## config.mk

```make
export PLATFORM = ihp-sg13g2
export DESIGN_NAME = fetch_ctrl
export DESIGN_NICKNAME = d
export VERILOG_FILES = /design/src/rtl/fetch_ctrl.sv
export SDC_FILE = /design/constraint.sdc
export NUM_CORES = 1
export LEC_CHECK = 0
export ABC_AREA = 1
export BUFFER_PORTS_ARGS = -buffer_cell sg13g2_buf_2
export CORE_AREA = 18 18 81 84
export DETAILED_ROUTE_END_ITERATION = 12
export DIE_AREA = 0 0 99 102
export SETUP_SLACK_MARGIN = 0.02
export SLEW_MARGIN = 0
export SYNTH_ARGS = -nofsm -noshare
export SYNTH_HDL_FRONTEND = slang
export SYNTH_SLANG_ARGS = --single-unit
export TNS_END_PERCENT = 50
```

## constraint.sdc

```tcl
create_clock -name fetch_ctrl_clock_in -period 2.14 [get_ports fetch_ctrl_clock_in]
set_input_delay 0.428 -clock fetch_ctrl_clock_in [delete_from_list [all_inputs] [get_ports fetch_ctrl_clock_in]]
set_output_delay 0.428 -clock fetch_ctrl_clock_in [all_outputs]
set_load 0.02 [all_outputs]
```

## src/rtl/fetch_ctrl.sv

```systemverilog
// Instruction-fetch control FSM: sequences PC load, memory read, IR capture
// and redirect selection, with a saturating memory-timeout watchdog.
module fetch_ctrl #(
  parameter int TIMEOUT_CYCLES = 15,
  parameter int CNT_WIDTH      = 4
) (
  input  logic       fetch_ctrl_clock_in,
  input  logic       fetch_ctrl_reset_in,
  input  logic       fetch_enable_in,
  input  logic       mem_ready_in,
  input  logic       stall_in,
  input  logic       jump_in,
  input  logic       branch_taken_in,
  output logic       mem_req_out,
  output logic       pc_set_out,
  output logic [1:0] pc_mux_sel_out,
  output logic       ir_set_out,
  output logic       ir_valid_out,
  output logic       fetch_error_out,
  output logic [2:0] fetch_state_out
);

  typedef enum logic [2:0] {
    S_BOOT   = 3'b000,
    S_IDLE   = 3'b001,
    S_FETCH  = 3'b010,
    S_UPDATE = 3'b011,
    S_ERROR  = 3'b100
  } state_e;

  localparam logic [1:0] SEL_ABS  = 2'b00;
  localparam logic [1:0] SEL_REL  = 2'b01;
  localparam logic [1:0] SEL_SEQ  = 2'b10;
  localparam logic [1:0] SEL_ZERO = 2'b11;

  localparam logic [CNT_WIDTH-1:0] CNT_LAST = CNT_WIDTH'(TIMEOUT_CYCLES - 1);
  localparam logic [CNT_WIDTH-1:0] CNT_MAX  = '1;

  state_e               state_q, state_d;
  logic [CNT_WIDTH-1:0] cnt_q, cnt_d;
  logic                 err_q, err_d;

  logic       mem_req_c, pc_set_c, ir_set_c, ir_valid_c, err_c;
  logic [1:0] sel_c;

  always_comb begin
    state_d    = state_q;
    cnt_d      = cnt_q;
    err_d      = err_q;
    mem_req_c  = 1'b0;
    pc_set_c   = 1'b0;
    sel_c      = 2'b00;
    ir_set_c   = 1'b0;
    ir_valid_c = 1'b0;
    err_c      = 1'b0;
    case (state_q)
      S_BOOT: begin
        pc_set_c = 1'b1;
        sel_c    = SEL_ZERO;
        state_d  = S_FETCH;
      end
      S_IDLE: begin
        if (fetch_enable_in) state_d = S_FETCH;
      end
      S_FETCH: begin
        mem_req_c = 1'b1;
        if (mem_ready_in) begin
          ir_set_c = 1'b1;
          cnt_d    = '0;
          state_d  = S_UPDATE;
        end else if (cnt_q >= CNT_LAST) begin
          // This cycle is the TIMEOUT_CYCLES-th unanswered request.
          cnt_d   = '0;
          err_d   = 1'b1;
          state_d = S_ERROR;
        end else if (cnt_q != CNT_MAX) begin
          cnt_d = cnt_q + 1'b1;
        end
      end
      S_UPDATE: begin
        ir_valid_c = 1'b1;
        if (!stall_in) begin
          pc_set_c = 1'b1;
          if (jump_in)              sel_c = SEL_ABS;
          else if (branch_taken_in) sel_c = SEL_REL;
          else                      sel_c = SEL_SEQ;
          state_d = fetch_enable_in ? S_FETCH : S_IDLE;
        end
      end
      S_ERROR: begin
        err_c = err_q;
      end
      default: begin
        state_d = S_BOOT;
      end
    endcase
  end

  always_ff @(posedge fetch_ctrl_clock_in) begin
    if (!fetch_ctrl_reset_in) begin
      state_q <= S_BOOT;
      cnt_q   <= '0;
      err_q   <= 1'b0;
    end else begin
      state_q <= state_d;
      cnt_q   <= cnt_d;
      err_q   <= err_d;
    end
  end

  // Reset overrides every output so an in-flight access cannot pulse anything.
  assign mem_req_out     = fetch_ctrl_reset_in & mem_req_c;
  assign pc_set_out      = fetch_ctrl_reset_in & pc_set_c;
  assign pc_mux_sel_out  = fetch_ctrl_reset_in ? sel_c : 2'b00;
  assign ir_set_out      = fetch_ctrl_reset_in & ir_set_c;
  assign ir_valid_out    = fetch_ctrl_reset_in & ir_valid_c;
  assign fetch_error_out = fetch_ctrl_reset_in & err_c;
  assign fetch_state_out = fetch_ctrl_reset_in ? state_q : 3'b000;

endmodule

```

==> results.ini, run 1 <==
[sta]
drv_slew=0
max-slew-margin-rel_pct=89.4
rsz0062_at_grt=no
finalCritPeriodShare_pct=71.0
tns_ps=0
max_freq_mhz=658
skew_ps=9.35
hold_violations=0
setup_violations=0
fin_ws_ps=621
worstMarginPinSlew_ps=265
period_minus_slack_ps=1520
drv_fanout=0

[global_route]
grt_max_degree=9
antenna_found_initial=0
grt_pass1_wl_um=3200
grt_pass1_vias=585
grtUsageTotal_pct=2.88
overflow=0

[power]
ir_worst_vdd_v=0.00218
p_leak_nw=175
p_per_area_mw_per_mm2=300

[floorplanning]
ios=17
die-area_mm2=0.0101
dieWidth_um=99
die_y_um=102
rows=17
core_region_area_mm2=0.00401
tapCellCount=0
initial_core_util_pct=24.7

[final_layout]
drive_gt1_share_pct=25.2
area_delta_synth_final_pct=23.3
final_nets=116
fillers=289
final-seq-area_um2=392
antenna_cells=0
multi_input_area_um2=486

[worst_setup_path]
cp.arrival_ps=1090
r2r_end=state_q[1]
critPathCaptureType=output port
crit_required_ps=1710
endpoint=pc_mux_sel_out[0]
regToRegStartpoint=state_q[0]
r2r_slack_ps=1120
startpoint_type=register
ff2ff_path_depth=7
worstSetupStartpoint=state_q[0]
setup.worst_path.class=reg -> out
cp_max_fo=6

[worst_hold_path]
worstHoldPathType=reg -> reg

[clock_tree]
htreeDepth=1
clock-sinks=8
cts_tree=done
cts.clk_slew.worst_paths_ps=60
cts_hold_buf=0
cts-root-buf=buf_2
clock_latency_ps=160
cts_resized=0
clock_path_buffers=2
cts_setup_buffers=0
cts_inserted_buffers=3

[synth]
ys_warn_count=1
synthCells=80
ys_types=19
synth_seq_area_share_pct=39.6
ys_seq_elements=8
synth_ff_type=dfrbpq_1
avgSynthCellArea_um2=12.4
synth.cell_area_um2=991

[flow_run]
maxCapViolations=0

[placed_design]
dp_hpwl_um=1670
pre_cts_slack_ps=727
io_buffers=16
place_congestion=0.471

[detailed_routing]
vias=561
wl_per_cell_um=18.4
drt_first_pass_iters=4
drt.antenna.violating_nets=0
drc=0
via_per_inst=5.24
drt_iter0_drc=35
drt_wl_total_um=1970

[run_status]
status=complete, no violations

==> how the worst min path moves through the flow <==
stage | startpoint | end | slack, ps | cells past startpoint
CTS | cnt_q[0] | cnt_q[0] | 330 | 2
detailed placement | cnt_q[3] | cnt_q[3] | 320 | 2
finish | cnt_q[0] | cnt_q[0] | 330 | 2
global route | err_q | err_q | 340 | 2
global placement | cnt_q[3] | cnt_q[3] | 320 | 2
floorplan | err_q | err_q | 280 | 2
==> cell families (layout without fill, tap and decap cells) <==
family	after synthesis	in the layout	synth area share, %
flops	8	8	39.6
xor+xnor	1	1	1.47
simple gates	41	41	34.8
buf+inv	16	36	10.6
other cells	1	8	0.733
compound gates	13	13	12.8
==> registers in the layout, indices dropped and copies added (netlist names) <==
register,count
state_q,3
err_q,1
cnt_q,4
==> final cells by class <==
class	count	share of cell area, %
clock buffers	3	2.23
flip-flops and latches	8	32.1
inverters	16	8.62
tie cells	8	4.75
multi-input cells	55	39.8
repair buffers	17	12.5
==> worst max-delay path, stage by stage, from the launching register on <==
cell and delay, ps:
dfrbpq_1 320, nand3_1 230, inv_2 60, a22oi_1 90, nor3_1 100, buf_2 130
==> where the power goes <==
group	internal [mW]	switching (mW)	total [mW]
Sequential	0.212	0.0104	0.222
Clock	0.0278	0.0328	0.0607
Combinational	0.0325	0.0505	0.0831
==> synth_stat cells, types with 2 or more instances <==
master	instances	area (um2)
a21oi_1	5	45.4
a22oi_1	5	54.2
dfrbpq_1	8	392
inv_1	12	65.3
inv_2	3	21.8
nand2_1	12	87.1
nand3_1	5	45.4
nor2_1	14	102
nor2_2	2	21.8
nor2b_1	2	18.1
nor3_1	2	18.1
o21ai_1	3	27.2
==> per-stage QoR <==
step / hold slack, ps / power (mW) / cells / area [um2] / util, %
final: 329 / 0.366 / 107 / 1220 / 30.5
after global routing: 341 / 0.385 / 107 / 1220 / 30.5
after CTS: 334 / 0.368 / 107 / 1220 / 30.5
after detailed placement: 320 / 0.308 / 104 / 1190 / 29.8
after global placement: 315 / 0.307 / 104 / 1190 / 29.8
after floorplan: 278 / 0.280 / 87 / 1040 / -
==> metal layers <==
| metal | up-vias | GRT usage (%) | routed length [um] |
|---|---|---|---|
| Metal1 | 309 | - | - |
| Metal2 | 246 | 6.77 | 1090 |
| Metal3 | 3 | 4.91 | 879 |
| Metal4 | 3 | 0 | 0 |
| Metal5 | - | 0 | 3 |
==> placed cells by master (no fill, tap or decap), types with 2 or more instances in the layout <==
cell       n
nand2_1   12
inv_1     12
tiehi      8
inv_2      3
o21ai_1    3
buf_2     19
nor2_2     2
nor3_1     2
nor2_1    14
dfrbpq_1   8
a21oi_1    5
nor2b_1    2
a22oi_1    5
nand3_1    5
Note: power is estimated with default switching activity, not from simulation.
==> run 2: changes to the inputs <==
--- a/config.mk
+++ b/config.mk
@@ -5,7 +5,7 @@
 export SDC_FILE = /design/constraint.sdc
 export NUM_CORES = 1
 export LEC_CHECK = 0
-export ABC_AREA = 1
+export ABC_AREA = 0
 export BUFFER_PORTS_ARGS = -buffer_cell sg13g2_buf_2
 export CORE_AREA = 18 18 81 84
 export DETAILED_ROUTE_END_ITERATION = 12
==> constraint.sdc (replaced) <==
create_clock -name fetch_ctrl_clock_in -period 1.3 [get_ports fetch_ctrl_clock_in]
set_input_delay 0.26 -clock fetch_ctrl_clock_in [delete_from_list [all_inputs] [get_ports fetch_ctrl_clock_in]]
set_output_delay 0.26 -clock fetch_ctrl_clock_in [all_outputs]
set_load 0.02 [all_outputs]
==> results.ini, run 2 <==
[clock_tree]
cts-root-buf=buf_2
cts_resized=0
htreeDepth=1
cts_inserted_buffers=3
cts.clk_slew.worst_paths_ps=60
cts_hold_buf=0
clock_path_buffers=2
cts_setup_buffers=0
cts_tree=done
clock_latency_ps=160
clock-sinks=8

[synth]
synth.largest_area_cell=dfrbpq_1
synth_ff_type=dfrbpq_1
ys_types=22
synth_seq_area_share_pct=40.8
synthTopCellsByCount=10 x a21oi_1, 10 x nor2_1, 8 x dfrbpq_1
ys_warn_count=1
avgSynthCellArea_um2=13.9
synth_top_area_share_pct=40.8
synth_area_leaders=dfrbpq_1 41%, a21oi_1 9.5%, nor2_1 7.6%, o21ai_1 4.7%, nand3b_1 4.0%
synthCells=69
synth.cell_area_um2=960
ys_seq_elements=8

[worst_setup_path]
slowest_stage=dfrbpq_1
cp.arrival_ps=950
ff2ff_path_depth=4
r2r_slack_ps=410
path_cells=buf_1 -> o21ai_1 -> nand2b_1 -> a21oi_1 -> buf_2
setup.worst_path.class=reg -> out
critPathCaptureType=output port
regToRegStartpoint=state_q[1]
cp_max_fo=7
cpPeakStageDelay_ps=230
r2r_end=cnt_q[2]
endpoint=pc_mux_sel_out[0]
worstSetupStartpoint=state_q[1]
crit_required_ps=1040
startpoint_type=register

[final_layout]
drive_gt1_share_pct=24.0
final_nets=105
postLayoutCellArea_mm2=0.00118
utilization_pct=29.4
regMostFlops=cnt_q
largest_register_ff_count=4
area_delta_synth_final_pct=22.7
final_cell_mix=20 x buf_2, 10 x nor2_1, 10 x a21oi_1
antenna_cells=0
layout_commonest_cell=buf_2
largestRegisters=cnt_q x4, state_q x3, err_q x1

[detailed_routing]
drt_first_pass_iters=3
drc=0
drt_iter0_drc=36
via_per_inst=5.34
dr_wl_metal4_um=48
wl_metal2_um=1230
wl_per_cell_um=19.7
drt_wl_total_um=1900
vias=513
drt.antenna.violating_nets=0
wl_metal3_um=616

[sta]
rsz0062_at_grt=yes
worstMarginPinSlew_ps=177
period_minus_slack_ps=1210
drv_fanout=0
max_freq_mhz=829
setup_violations=0
hold_violations=0
finalCritPeriodShare_pct=92.8
drv_slew=0
max-slew-margin-rel_pct=92.9
tns_ps=0
skew_ps=3.68
fin_ws_ps=93.9

[floorplanning]
initial_core_util_pct=23.9
die_y_um=102
rows=17
core_region_area_mm2=0.00401
tapCellCount=0
die-area_mm2=0.0101
ios=17
dieWidth_um=99

[power]
switching_share_pct=20.1
p_per_area_mw_per_mm2=439
power.total_mw=0.517
combPwrFrac_pct=13.5
internal_power_mw=0.413
p_leak_nw=178
seqPwrFrac_pct=66.5
clockPowerShare_pct=20.0
switching_power_mw=0.104
ir_worst_vdd_v=0.00250

[global_route]
antenna_found_initial=0
grtUsageTotal_pct=2.73
overflow=0
grt_pass1_vias=464
grt_max_degree=8
grt_pass1_wl_um=3000

[placed_design]
place_congestion=0.436
pre_cts_slack_ps=248
dpl_cell_area_mm2=0.00114
dp_hpwl_um=1590
io_buffers=16

[flow_run]
maxCapViolations=0

[worst_hold_path]
worstHoldPathType=reg -> reg

[run_status]
status=complete, no violations

run 2: cell types whose count changed in the layout (fill, tap and decap cells not counted), sizes merged, moves of 3 or more:
cell | previous run | this run
nand3 | 5 | 2
and2 | 0 | 3
inv | 16 | 6
a21oi | 5 | 10
nand2b | 0 | 5
a22oi | 5 | 0
nor2 | 16 | 10
nand2 | 12 | 4
run 2: layout make-up:
cell class,count,area (um2)
clock buffers,3,27.2
fillers,287,2830
inverters,6,32.7
multi-input cells,52,499
flip-flops and latches,8,392
tie cells,8,58.1
repair buffers,19,169
run 2: power by group through the flow:
stage | clock (mW) | sequential (mW) | combinational (mW)
2_1_floorplan | 0 | 0.347 | 0.0484
3_3_place_gp | 0 | 0.349 | 0.0676
3_5_place_dp | 0 | 0.349 | 0.0686
4_1_cts | 0.109 | 0.344 | 0.0688
5_1_grt | 0.120 | 0.344 | 0.0763
6_report | 0.104 | 0.344 | 0.0697
run 2: worst min path at each step:
| stage | endpoint | startpoint | cells past startpoint | slack [ps] |
|---|---|---|---|---|
| after global routing | state_q[1] | fetch_ctrl_reset_in | 3 | 320 |
| after detailed placement | err_q | err_q | 2 | 280 |
| after global placement | err_q | err_q | 2 | 290 |
| after floorplan | err_q | err_q | 2 | 260 |
| after CTS | err_q | err_q | 2 | 300 |
| final | err_q | err_q | 2 | 290 |
run 2: metrics by stage:
step | instances | hold slack (ps)
finish | 96 | 294
global route | 96 | 315
CTS | 96 | 303
detailed placement | 93 | 283
global placement | 93 | 287
floorplan | 76 | 260
run 2: critical path, delay by kind of cell (launching register included):
kind | cells | cell delay [ps]
DFF | 1 | 230
buffers and inverters | 2 | 260
and+or+nand+nor | 1 | 100
AOI/OAI and AO/OA | 2 | 190
run 2: per-layer routing:
metal / vias up / GRT usage (%) / part of all wire [%]
Metal4: 0 / 0 / 2.5
Metal2: 218 / 8.27 / 65
Metal1: 287 / - / -
Metal5: - / 0 / 0
Metal3: 8 / 3.20 / 33
run 2: logic make-up (layout without fill, tap and decap cells):
logic type | after synthesis | in the layout | share of synthesized area, %
simple gates | 35 | 35 | 34.0
compound gates | 16 | 16 | 15.7
flops | 8 | 8 | 40.8
buf+inv | 8 | 28 | 6.81
other cells | 1 | 8 | 0.756
mux | 1 | 1 | 1.89
==> run 3: changes to the inputs <==
--- a/config.mk
+++ b/config.mk
@@ -10,6 +10,7 @@
 export CORE_AREA = 18 18 81 84
 export DETAILED_ROUTE_END_ITERATION = 12
 export DIE_AREA = 0 0 99 102
+export GPL_TIMING_DRIVEN = 0
 export SETUP_SLACK_MARGIN = 0.02
 export SLEW_MARGIN = 0
 export SYNTH_ARGS = -nofsm -noshare
==> results.ini, run 3 (synthesis gave the netlist of run 2 again) <==
[final_layout]
area_delta_synth_final_pct=34.0
drive_gt1_share_pct=28.0
largestRegisters=cnt_q x4, state_q x3, err_q x1
regMostFlops=cnt_q
final_nets=109
final_cell_mix=18 x buf_2, 9 x nor2_1, 9 x a21oi_1
largest_register_ff_count=4
utilization_pct=32.1
antenna_cells=0
layout_commonest_cell=buf_2
fillers=272

[flow_run]
maxCapViolations=0

[sta]
max_freq_mhz=836
hold_ws_ps=290
drv_slew=0
setup_violations=0
skew_ps=4.20
worstMarginPinSlew_ps=179
rsz0062_at_grt=no
period_minus_slack_ps=1200
max-slew-margin-rel_pct=92.9
drv_fanout=0
finalCritPeriodShare_pct=92.0
hold_violations=0
tns_ps=0

[clock_tree]
clock-sinks=8
htreeDepth=1
cts_tree=done
cts-root-buf=buf_2
cts_hold_buf=0
cts_inserted_buffers=3
cts.clk_slew.worst_paths_ps=50
clock_latency_ps=150
clock_path_buffers=2

[detailed_routing]
wl_metal2_um=1320
dr_wl_metal4_um=25
drt.antenna.violating_nets=0
drt_first_pass_iters=4
drc=0
wl_per_cell_um=20.0
drt_iter0_drc=71
via_per_inst=5.54
highest_layer=Metal4
wl_metal3_um=653
vias=554
drt_wl_total_um=2000

[global_route]
grt_max_degree=9
overflow=0
grt_pass1_wl_um=3080
grtUsageTotal_pct=2.84
grt_pass1_vias=501
antenna_found_initial=0

[floorplanning]
rows=17
tapCellCount=0
dieWidth_um=99
die_y_um=102
core_region_area_mm2=0.00401
ios=17
die-area_mm2=0.0101
initial_core_util_pct=23.9

[worst_setup_path]
setup.worst_path.class=reg -> out
critPathCaptureType=output port
cp.arrival_ps=940
startpoint_type=register
crit_required_ps=1040
cp_max_fo=8

[power]
power.total_mw=0.533
ir_worst_vdd_v=0.00107
p_per_area_mw_per_mm2=415
p_leak_nw=176

[worst_hold_path]
worstHoldPathType=reg -> reg

[placed_design]
io_buffers=16
dp_hpwl_um=1550
place_congestion=0.436

[run_status]
status=complete, no violations

-- run 3: cell count changes in the layout (fill, tap and decap cells not counted), sizes merged --
cell | before | now
buf | 22 | 26
-- run 3: cell type report --
cell class	instances	area (um2)	area share (%)
Tie cell	8	58.1	4.51
Sequential cell	8	396	30.7
Inverter	6	32.7	2.54
Timing Repair Buffer	23	265	20.6
Multi-Input combinational cell	52	508	39.5
Clock buffer	3	27.2	2.12
-- run 3: per-stage QoR --
stage                     instances  cell area, um2  setup slack (ps)
final                           100            1290               105
after global routing            100            1290              20.3
after detailed placement         95            1180              53.1
after global placement           92            1160               234
after CTS                        99            1230              19.1
after floorplan                  76            1010               220
-- run 3: repair_timing --
| action | in CTS | in global routing |
|---|---|---|
| gates resized for setup | 5 | 8 |
| endpoints found under the setup margin | 4 | 5 |
| pin swaps | 1 | 1 |
| setup buffers | 1 | 3 |
-- run 3: path summary, 6_finish.rpt --
path | endpoint | start | cells past startpoint | slack, ps
hold reg to reg | err_q | err_q | 2 | 290
setup reg to reg | cnt_q[2] | state_q[1] | 5 | 380
hold / removal | err_q | err_q | 2 | 290
setup / recovery | pc_mux_sel_out[0] | state_q[0] | 6 | 100
-- run 3: routing by layer --
metal | GRT usage (%) | vias to the layer above
Metal5 | 0 | -
Metal1 | - | 295
Metal3 | 3.49 | 8
Metal4 | 0 | 0
Metal2 | 8.37 | 251
-- run 3: report_power, final --
group	internal (mW)	switching [mW]	total, mW
Combinational	0.0447	0.0458	0.0905
Clock	0.0456	0.0505	0.0962
Sequential	0.340	0.00611	0.346
-- run 3: worst max-delay path, cell delays in order, from the launching register on --
cell and delay, ps:
dfrbpq_2 220, buf_16 90, nand3b_1 90, o21ai_1 60
nand2b_1 130, a21oi_2 110, buf_8 100
